[config.mk]
export PLATFORM = asap7
export DESIGN_NAME = csa_mac_resolver
export DESIGN_NICKNAME = d
export VERILOG_FILES = /design/src/rtl/csa_mac_resolver.sv
export SDC_FILE = /design/constraint.sdc
export NUM_CORES = 1
export LEC_CHECK = 0
export ABC_AREA = 1
export BUFFER_PORTS_ARGS = -buffer_cell BUFx2_ASAP7_75t_R
export CAP_MARGIN = 20
export CORE_MARGIN = 1
export CORE_UTILIZATION = 53
export CORNER = TC
export CTS_CLUSTER_DIAMETER = 40
export CTS_CLUSTER_SIZE = 20
export DETAILED_ROUTE_END_ITERATION = 10
export GPL_TIMING_DRIVEN = 0
export PLACE_DENSITY = 0.79
export SYNTH_ARGS = -nofsm -noshare
export SYNTH_HDL_FRONTEND = slang
export SYNTH_SLANG_ARGS = --single-unit
[constraint.sdc]
# times in ps, capacitances in fF
create_clock -name clk -period 550 [get_ports clk]
set_input_delay 110 -clock clk [delete_from_list [all_inputs] [get_ports clk]]
set_output_delay 110 -clock clk [all_outputs]
set_load 0.5 [all_outputs]
[src/rtl/csa_mac_resolver.sv]
// csa_mac_resolver: resolves a carry-save (sum, carry) pair into a
// two's-complement product CHUNK bits per cycle, LSB first, and either loads
// it into or adds it to a wide accumulator with sticky signed overflow.
//
// Handshakes: a transfer happens on a rising clk edge where valid and ready
// are both high. Input side: in_valid/in_ready, in_ready is high only in IDLE.
// Output side: out_valid/out_ready, out_valid is high only in DONE and
// out_data is held until the transfer.
module csa_mac_resolver #(
    parameter int W     = 34,
    parameter int ACC_W = 51,
    parameter int CHUNK = 17
) (
    input  logic             clk,
    input  logic             rst_n,
    input  logic [W-1:0]     in_sum,
    input  logic [W-1:0]     in_carry,
    input  logic             in_acc,
    input  logic             in_valid,
    output logic             in_ready,
    output logic [ACC_W-1:0] out_data,
    output logic             out_ovf,
    output logic             out_valid,
    input  logic             out_ready,
    input  logic             acc_clr,
    output logic [1:0]       o_dbg_state
);

    localparam int NP = W / CHUNK;      // chunks carrying product bits
    localparam int NA = ACC_W / CHUNK;  // chunks per accumulator pass
    localparam int KW = (NA > 1) ? $clog2(NA) : 1;
    localparam logic [KW-1:0] K_LAST = KW'(NA - 1);
    localparam logic [KW-1:0] K_SIGN = KW'(NP - 1);

    typedef enum logic [1:0] {
        S_IDLE = 2'd0,
        S_RUN  = 2'd1,
        S_DONE = 2'd2
    } state_t;

    state_t             r_state;
    state_t             w_next;

    logic [W-1:0]       r_sum;      // shifted right one chunk per RUN cycle
    logic [W-1:0]       r_carry;
    logic               r_acc_en;
    logic               r_pc;       // product carry between chunks
    logic               r_ac;       // accumulator carry between chunks
    logic [KW-1:0]      r_k;
    logic               r_sign;     // product sign once chunk NP-1 resolved
    logic [ACC_W-1:0]   r_acc;
    logic               r_ovf;

    logic               w_in_prod;
    logic [CHUNK:0]     w_p;
    logic               w_sign;
    logic [CHUNK-1:0]   w_pchunk;
    logic [CHUNK-1:0]   w_acc_op;
    logic [CHUNK:0]     w_a;
    logic               w_ovf_hit;

    // Per-chunk product resolution, sign extension and accumulate add.
    always_comb begin
        w_in_prod = (int'(r_k) < NP);
        w_p       = {1'b0, r_sum[CHUNK-1:0]} + {1'b0, r_carry[CHUNK-1:0]}
                    + {{CHUNK{1'b0}}, r_pc};
        // The product sign is the MSB of the last product chunk; the carry
        // out of that chunk is dropped so the product wraps mod 2^W.
        w_sign    = (r_k == K_SIGN) ? w_p[CHUNK-1] : r_sign;
        w_pchunk  = w_in_prod ? w_p[CHUNK-1:0] : {CHUNK{r_sign}};
        w_acc_op  = r_acc_en ? r_acc[int'(r_k)*CHUNK +: CHUNK] : '0;
        w_a       = {1'b0, w_acc_op} + {1'b0, w_pchunk} + {{CHUNK{1'b0}}, r_ac};
        // Only meaningful on the final chunk: the product's top chunk MSB is
        // always its sign, so compare that against the accumulator MSB.
        w_ovf_hit = (w_acc_op[CHUNK-1] == w_sign) && (w_a[CHUNK-1] != w_sign);
    end

    // State register.
    always_ff @(posedge clk or negedge rst_n) begin
        if (!rst_n) begin
            r_state <= S_IDLE;
        end else begin
            r_state <= w_next;
        end
    end

    // Next-state and handshake outputs.
    always_comb begin
        w_next    = r_state;
        in_ready  = 1'b0;
        out_valid = 1'b0;
        case (r_state)
            S_IDLE: begin
                in_ready = 1'b1;
                if (in_valid) w_next = S_RUN;
            end
            S_RUN: begin
                if (r_k == K_LAST) w_next = S_DONE;
            end
            S_DONE: begin
                out_valid = 1'b1;
                if (out_ready) w_next = S_IDLE;
            end
            default: w_next = S_IDLE;
        endcase
    end

    // Operand capture, chunk-serial datapath and accumulator clear.
    always_ff @(posedge clk or negedge rst_n) begin
        if (!rst_n) begin
            r_sum    <= '0;
            r_carry  <= '0;
            r_acc_en <= 1'b0;
            r_pc     <= 1'b0;
            r_ac     <= 1'b0;
            r_k      <= '0;
            r_sign   <= 1'b0;
            r_acc    <= '0;
            r_ovf    <= 1'b0;
        end else begin
            case (r_state)
                S_IDLE: begin
                    if (in_valid) begin
                        r_sum    <= in_sum;
                        r_carry  <= in_carry;
                        r_acc_en <= in_acc;
                        r_pc     <= 1'b0;
                        r_ac     <= 1'b0;
                        r_k      <= '0;
                        r_sign   <= 1'b0;
                    end else if (acc_clr) begin
                        r_acc <= '0;
                        r_ovf <= 1'b0;
                    end
                end
                S_RUN: begin
                    r_sum   <= r_sum >> CHUNK;
                    r_carry <= r_carry >> CHUNK;
                    r_pc    <= w_in_prod ? w_p[CHUNK] : 1'b0;
                    r_sign  <= w_sign;
                    r_acc[int'(r_k)*CHUNK +: CHUNK] <= w_a[CHUNK-1:0];
                    r_ac    <= w_a[CHUNK];
                    if (r_k == K_LAST) begin
                        r_k <= '0;
                        if (w_ovf_hit) r_ovf <= 1'b1;
                    end else begin
                        r_k <= r_k + KW'(1);
                    end
                end
                default: ;
            endcase
        end
    end

    assign out_data    = r_acc;
    assign out_ovf     = r_ovf;
    assign o_dbg_state = r_state;

endmodule

==> reports/qor.csv, run 1 <==
metric;value;unit
status;finished with violations;
failing checks;setup timing;
worst stage delay on the critical path;56;ps
min Tclk post-route;551;ps
die footprint;304;um2
Slew Limit Fails;0;
M4 GRT Util;2.70;%
Crit Path Max Fanout;7;
DR WL/cell;2.09;um
Netlist Area Pre-Place;126;um2
clock buffer count from CTS;17;
Top FF cell, synth;DFFASRHQNx1;
CORE AREA;233;um2
share of cells above drive strength 1;30.3;%
die width;17.4;um
Vias;9689;
drt pass-1 iters;6;
Synth area leaders;DFFASRHQNx1 (38%), AOI21x1 (6.6%), INVx1 (5.7%);
final period utilization;100;%
DRC;0;
worst setup margin;-0.832;ps
clock buffer depth;2;
FF-to-FF End;out_ovf;
root buf cell;BUFx4;
crit path cell chain;BUFx3, BUFx6f, INVx2, NOR2x1, BUFx6f, AO21x1, NAND2x1, FAx1, FAx1, INVx1, MAJx2, OAI21x1, NOR2x1, OAI21x1, OAI21x1, NAND2x1, AOI21x1, NAND2x1, AOI21x1, OAI21x1, NAND3x1, AOI21x1;
GR Overflow Total;0;
Multi-input gate area;66.4;um2
CTS tree;done;
Fin Clk Skew;6.36;ps
Total GRT Usage;11.3;%
share of the synthesized area in the top cell type;38.5;%
final core utilization;66.0;%
sequential cell area;48.5;um2
CP Capture Type;flip-flop;
area delta synth->final;21.8;%
first-pass GRT wire length;4420;um
HP Class;in -> async;
I/O pin count;130;
Final #Nets;1320;
Buf/Inv on CP;5;
vias in the first global route;9056;
Synth cell types;39;
r2r setup slk;-0.8;ps
M3 Use GR;24.0;%
RSZ-0062 raised after global routing;true;
worst slack at placement;-55.6;ps
Die Y;17.4;um
largest area contributor in the netlist;DFFASRHQNx1;
delay-heaviest family, CP;compound AO/OA/AOI/OAI gates;
Avg Vias per Cell;7.09;
Post-DP HPWL;2220;um
Site Rows;56;
ys async rst share;100;%
Post-synth top cells;INVx1 (165), DFFASRHQNx1 (128), AOI21x1 (71), NAND2x1 (70), NOR2x1 (59);
Peak Freq;1820;MHz
largest net degree at the start of global routing;57;
Placer Congestion;0.601;
initial DRC count;230;
Clock Sinks;128;
hold_buf cts;0;
Rel. slew slack;60.7;%
Filler cells;1214;
# diodes;0;
reg2reg path depth;22;
Crit Reg-Reg Startpoint;r_k[0];
CP Launch Type;flip-flop;
worst-skew pair later-pin latency;85;ps
worst path required time;613;ps
YS warnings;1;
critical path's slowest cell;DFFASRHQNx1;
H-Tree Depth;4;
final wirelength;2850;um
CTS clk-pin slew, worst paths;16;ps
WP data arrival;614;ps
Starting Density;54.2;%
Worst-Margin Slew;126;ps
post-synthesis register bit count;128;
Port Buf Inserts;129;
worst setup path category;reg -> reg;
Final Setup Violations;1;
Top cell by count, worst path;OAI21x1;
Post-Syn Instances;935;
GR peak layer;M2;
post-synthesis sequential area ratio;38.5;%
final hold violation count;0;
most common cell in the netlist;INVx1;
final antenna-violating net count;0;
max cap viols;0;
syn avg cell area;0.135;um2
M2 global-route usage;25.8;%
## cell usage in the layout, fill, tap and decap left out, types with 35 or more instances in the layout
cell         count
BUFx2          165
AO21x1          52
OAI22x1         38
DFFASRHQNx1    128
TIEHIx1        128
AO32x1          48
AND2x2          35
NAND2x1         70
INVx1          163
NOR2x1          58
OAI21x1         49
AOI21x1         71
## worst max path at each step
stage            from            to  depth (start not counted)
6_report       r_k[0]       out_ovf                         22
5_1_grt        r_k[0]       out_ovf                         22
4_1_cts        r_k[0]       out_ovf                         22
3_5_place_dp   r_k[1]       out_ovf                         23
3_3_place_gp   r_k[1]       out_ovf                         23
2_1_floorplan  r_k[1]  out_data[15]                         21
## cells by family (layout without fill, tap and decap cells)
group / after synthesis / in the layout / share of synthesized area [%]
compound gates: 325 / 325 / 30.0
simple gates: 215 / 216 / 16.5
other cells: 1 / 128 / 0.0347
flops: 128 / 128 / 38.5
fa+ha+maj: 6 / 6 / 0.913
xor+xnor: 39 / 39 / 5.00
buf+inv: 221 / 412 / 9.13
## final cells by class
type | instances | area share (%)
Multi-Input combinational cell | 586 | 43.2
Sequential cell | 128 | 31.6
Timing Repair Buffer | 163 | 8.60
Inverter | 173 | 5.08
Tie cell | 128 | 3.64
Clock buffer | 23 | 2.80
Buffer | 44 | 2.40
Tap cell | 112 | 2.13
Clock inverter | 9 | 0.569
## per-stage QoR
step                      instance area (um2)  hold WS (ps)  instances  TNS [ps]
final                                     154          35.0       1366    -0.832
after global routing                      154          31.3       1366     -45.1
after CTS                                 151          33.6       1342         0
after detailed placement                  146          57.5       1305      -587
after global placement                    145          57.4       1303      -537
after floorplan                           132          56.1       1062     -29.1
## layer usage
| metal | part of all wire [%] | up-vias | routed length, um |
|---|---|---|---|
| M1 | - | 3610 | - |
| M2 | 35 | 5279 | 995 |
| M3 | 51 | 685 | 1450 |
| M4 | 11 | 113 | 312 |
| M5 | 3.2 | 2 | 90 |
| M6 | 0.070 | 0 | 2 |
| M7 | 0 | - | 0 |
## sequential cells by signal (all words and copies together), names as in the netlist, 2 cells and up
signal and cells:
r_k 2, out_data 51, o_dbg_state 2, r_carry 34
r_sum 34
## what timing repair did
item	CTS	global route
gates cloned	0	1
gates resized for setup	7	10
pin swaps	17	20
endpoints found under the hold margin	0	0
setup buffers	9	23
setup endpoints to repair	22	10
Power of run 1 is left out: the tool's default activity adds up to more than one toggle a clock period on the data nets, which glitch-free logic cannot reach.
==> run 2, diff against run 1 <==
--- a/config.mk
+++ b/config.mk
@@ -16,6 +16,7 @@
 export DETAILED_ROUTE_END_ITERATION = 10
 export GPL_TIMING_DRIVEN = 0
 export PLACE_DENSITY = 0.79
+export SETUP_SLACK_MARGIN = 20.0
 export SYNTH_ARGS = -nofsm -noshare
 export SYNTH_HDL_FRONTEND = slang
 export SYNTH_SLANG_ARGS = --single-unit
==> run 2 against run 1 <==
The run still ends with setup timing unresolved. Non-clock buffer count increased by 7. Clock skew increased by 2.3 ps. Register-to-register slack got worse by 5 ps. Via count increased by 1.3%. Routed wire length increased by 2.4%. Core utilization increased by 0.41 points. Cell area increased by 0.62%.
==> reports/qor.csv, run 2 (synthesis results as in run 1) <==
metric;value;unit;change
Fin Setup TNS;-16.3;ps;-15.5 ps
CTS clk-pin slew, worst paths;18;ps;+2 ps
I/O pin count;130;;unchanged
worst stage delay on the critical path;61;ps;+5 ps
max cap viols;0;;unchanged
RSZ-0062 raised after global routing;true;;
Buf/Inv on CP;5;;unchanged
clock buffer depth;2;;unchanged
Post-DP HPWL;2250;um;+1.1%
Top cell by count, worst path;OAI21x1;;
worst setup margin;-6.04;ps;-5.21 ps
root buf cell;BUFx4;;
reg2reg path depth;23;;+4.5%
clock buffer count from CTS;17;;unchanged
CORE AREA;233;um2;unchanged
# diodes;0;;unchanged
Final #Nets;1326;;+0.45%
Final Setup Violations;7;;+6
Rel. slew slack;63.7;%;+3.0 points
Port Buf Inserts;129;;unchanged
worst path required time;615;ps;+2 ps
final period utilization;101;%;+0.95 points
final antenna-violating net count;0;;unchanged
critical path's slowest cell;DFFASRHQNx1;;
hold_buf cts;0;;unchanged
Slew Limit Fails;0;;unchanged
first-pass GRT wire length;4560;um;+3.1%
status;finished with violations;;
delay-heaviest family, CP;compound AO/OA/AOI/OAI gates;;
DRC;0;;unchanged
die width;17.4;um;unchanged
Avg Vias per Cell;7.15;;+0.83%
critical path depth;23;;+4.5%
Total GRT Usage;11.7;%;+0.39 points
die footprint;304;um2;unchanged
Vias;9812;;+1.3%
vias in the first global route;9166;;+1.2%
area delta synth->final;22.6;%;
Starting Density;54.2;%;unchanged
failing checks;setup timing;;
Clock Sinks;128;;unchanged
min Tclk post-route;556;ps;+5.21 ps
GR Overflow Total;0;;unchanged
Placer Congestion;0.599;;-0.18%
Fin Clk Skew;8.63;ps;+2.27 ps
CP Launch Type;flip-flop;;
CTS tree;done;;
Site Rows;56;;unchanged
CP Capture Type;flip-flop;;
H-Tree Depth;4;;unchanged
drt pass-1 iters;4;;-2
largest net degree at the start of global routing;56;;-1.8%
worst-skew pair later-pin latency;88;ps;+3 ps
initial DRC count;285;;+24%
Die Y;17.4;um;unchanged
DR WL/cell;2.13;um;+1.9%
share of cells above drive strength 1;30.6;%;+0.25 points
worst setup path category;reg -> reg;;
Peak Freq;1800;MHz;-0.94%
max reg flops;51;;unchanged
final hold violation count;0;;unchanged
Crit Path Max Fanout;5;;-2
WP data arrival;621;ps;+7 ps
final wirelength;2920;um;+2.4%
crit path cell chain;BUFx6f, INVx6, NOR2x2, BUFx6f, BUFx12f, AO22x2, AO21x1, NAND2x1, FAx1, FAx1, INVx1, MAJx2, OAI21x1, NOR2x1, OAI21x1, OAI21x1, NAND2x1, AOI21x1, NAND2x1, AOI21x1, OAI21x1, NAND3x1, AOI21x1;;
most frequent cells in the layout;INVx1 (164), BUFx2 (164), DFFASRHQNx1 (128), TIEHIx1 (128), AOI21x1 (71);;
final core utilization;66.4;%;+0.41 points
Worst-Margin Slew;116;ps;-9.75 ps
HP Class;in -> async;;
==> run 2: cell count changes in the layout (fill, tap and decap cells not counted), moves of 2 or more <==
| cell | delta |
|---|---|
| CKINVDCx5p33 | +2 |
| INVx5 | +2 |
| BUFx10 | -2 |
| BUFx6f | +7 |
==> run 2: final timing paths <==
kind / start / to / slack (ps)
min in group clk: in_carry[17] / r_carry[17] / 45
max: r_k[1] / out_ovf / -6
max in group asynchronous: rst_n / out_data[9] / 379
min: rst_n / r_carry[27] / 37
min reg2reg: out_data[21] / out_data[21] / 57
max reg2reg: r_k[1] / out_ovf / -6
==> run 2: per-layer routing <==
metal  vias up  track usage [%]  routed length (um)
M6           0                0                   0
M1        3619                -                   -
M2        5304             27.0                 963
M3         779             24.2                1480
M4         110             3.23                 377
M5           0             2.86                 102
M7           -                0                   0
==> run 2: stage by stage <==
step | cells | hold WS (ps) | instance area [um2] | setup slack [ps]
CTS | 1369 | 39.0 | 154 | -3.67
floorplan | 1062 | 56.1 | 132 | -7.09
detailed placement | 1305 | 57.5 | 145 | -61.1
global placement | 1303 | 57.4 | 145 | -50.1
global route | 1372 | 34.9 | 155 | -26.5
finish | 1372 | 36.7 | 155 | -6.04
==> run 2: cell type report <==
cell class	instances	area, um2
Tap cell	112	3.27
Clock inverter	13	1.68
Clock buffer	19	3.65
Timing Repair Buffer	166	13.7
Buffer	48	4.29
Multi-Input combinational cell	585	66.1
Inverter	173	7.79
Fill cell	1163	78.1
Tie cell	128	5.60
Sequential cell	128	48.5
==> run 2: what timing repair did <==
item | 4_1_cts | 5_1_grt
setup buffers | 32 | 3
gates cloned | 0 | 0
endpoints found under the setup margin | 29 | 29
resized for setup | 11 | 7
pin swaps | 28 | 11
Power of run 2 is left out for the same reason.
==> run 3, diff against run 2 <==
--- a/config.mk
+++ b/config.mk
@@ -8,6 +8,7 @@
 export ABC_AREA = 1
 export BUFFER_PORTS_ARGS = -buffer_cell BUFx2_ASAP7_75t_R
 export CAP_MARGIN = 20
+export CORE_ASPECT_RATIO = 1.75
 export CORE_MARGIN = 1
 export CORE_UTILIZATION = 53
 export CORNER = TC
@@ -15,7 +16,7 @@
 export CTS_CLUSTER_SIZE = 20
 export DETAILED_ROUTE_END_ITERATION = 10
 export GPL_TIMING_DRIVEN = 0
-export PLACE_DENSITY = 0.79
+export PLACE_DENSITY_LB_ADDON = 0.2
 export SETUP_SLACK_MARGIN = 20.0
 export SYNTH_ARGS = -nofsm -noshare
 export SYNTH_HDL_FRONTEND = slang
==> run 3 against run 2 <==
The run now ends clean. Fmax increased by 1.3%. Core utilization is 0.053 points lower. Routed wire length down 0.10%. Non-clock buffer count fell by 1. Global-route usage increased by 0.44 points. Cell area grew 0.95%.
==> reports/qor.csv, run 3 (synthesis results as in run 1) <==
metric;value;unit;change
first-pass GRT wire length;4590;um;+0.55%
H-Tree Depth;4;;unchanged
die footprint;306;um2;+0.81%
final antenna-violating net count;0;;unchanged
RSZ-0062 raised after global routing;true;;
Vias;9300;;-5.2%
worst slack at placement;-66.1;ps;-4.95 ps
Peak Freq;1820;MHz;+1.3%
share of cells above drive strength 1;30.5;%;-0.031 points
clock buffer count from CTS;17;;unchanged
Placer Congestion;0.569;;-5.0%
CTS clk-pin slew, worst paths;14;ps;-3 ps
status;finished clean;;
CP Capture Type;flip-flop;;
most frequent cells in the layout;BUFx2 (167), INVx1 (164), DFFASRHQNx1 (128), TIEHIx1 (128), AOI21x1 (71);;
Fin Setup TNS;0;ps;+16.3 ps
Final Setup Violations;0;;-7
initial DRC count;150;;-47%
final hold violation count;0;;unchanged
die width;13.7;um;-22%
Filler cells;1325;;+14%
Clock Sinks;128;;unchanged
Total GRT Usage;12.2;%;+0.44 points
GR Overflow Total;0;;unchanged
r2r setup slk;1;ps;+7 ps
worst path required time;614;ps;about the same
# diodes;0;;unchanged
largest net degree at the start of global routing;49;;-13%
Rel. slew slack;62.9;%;-0.80 points
Post-DP HPWL;2360;um;+5.0%
clock buffer depth;2;;unchanged
I/O pin count;130;;unchanged
worst setup margin;1.15;ps;+7.19 ps
Worst-Margin Slew;119;ps;+2.56 ps
drt pass-1 iters;4;;unchanged
worst setup path category;reg -> reg;;
DRC;0;;unchanged
commonest non-fill, non-tap cell in the layout;BUFx2;;
Fin Hold WS;39.1;ps;+2.44 ps
final wirelength;2920;um;-0.10%
max reg flops;51;;unchanged
Fin Clk Skew;5.19;ps;-3.44 ps
min Tclk post-route;549;ps;-7.19 ps
vias in the first global route;9129;;-0.40%
Slew Limit Fails;0;;unchanged
CP Launch Type;flip-flop;;
HP Class;in -> async;;
Final #Nets;1325;;-0.075%
area delta synth->final;23.7;%;
Site Rows;75;;+34%
final period utilization;99.8;%;-1.3 points
Starting Density;53.7;%;-0.55 points
Crit Path Max Fanout;5;;unchanged
CTS tree;done;;
worst-skew pair later-pin latency;87;ps;-2 ps
WP data arrival;613;ps;-8 ps
Avg Vias per Cell;6.61;;-7.6%
Port Buf Inserts;129;;unchanged
DR WL/cell;2.07;um;-2.7%
max cap viols;0;;unchanged
root buf cell;BUFx4;;
Die Y;22.4;um;+29%
final core utilization;66.4;%;about the same
CORE AREA;235;um2;+1.0%
-- run 3: routing by layer --
metal,wire length (um),vias up,global-route usage (%)
M1,-,3618,-
M2,834,5149,20.9
M3,1760,448,30.0
M4,232,85,3.61
M5,87,0,3.65
M6,0,0,0
M7,0,-,0
-- run 3: what timing repair did --
action,4_1_cts,5_1_grt
hold buffers,0,0
gates resized for setup,16,5
setup endpoints to repair,29,29
pin swaps,23,9
setup buffers,31,3
-- run 3: path summary, 6_finish.rpt --
kind                                 to          from  depth (start not counted)
max                        out_data[49]        r_k[1]                         20
min                        out_data[19]         rst_n                          1
min in group clk            r_carry[28]  in_carry[28]                          2
min reg2reg                out_data[14]  out_data[14]                          1
max in group asynchronous   r_carry[26]         rst_n                          2
max reg2reg                out_data[49]        r_k[1]                         20
-- run 3: layout make-up --
type | instances | area (um2) | area share [%]
Timing Repair Buffer | 165 | 13.6 | 8.74
Tie cell | 128 | 5.60 | 3.59
Clock buffer | 29 | 5.15 | 3.30
Sequential cell | 128 | 48.5 | 31.1
Clock inverter | 2 | 0.160 | 0.103
Buffer | 48 | 4.52 | 2.90
Inverter | 173 | 7.79 | 4.99
Multi-Input combinational cell | 585 | 66.3 | 42.5
Tap cell | 150 | 4.37 | 2.80
-- run 3: through the flow --
step / area [um2] / std cells
after floorplan: 132 / 1062
after global placement: 146 / 1341
after detailed placement: 147 / 1343
after CTS: 156 / 1405
after global routing: 156 / 1408
final: 156 / 1408
-- run 3: worst max-delay path, cell delays in order (launching register included) --
cell	delay [ps]
DFFASRHQNx1	60
BUFx6f	25
AND2x4	20
BUFx6f	18
BUFx12f	19
AO22x2	27
AO21x1	24
NAND2x1	15
FAx1	26
FAx1	29
INVx1	23
FAx1	25
INVx1	16
AND2x2	23
OA22x2	26
AO21x2	31
AOI21x1	19
OAI21x1	15
AO21x1	28
XNOR2x1	33
OAI21x1	18
Power of run 3 is left out for the same reason.
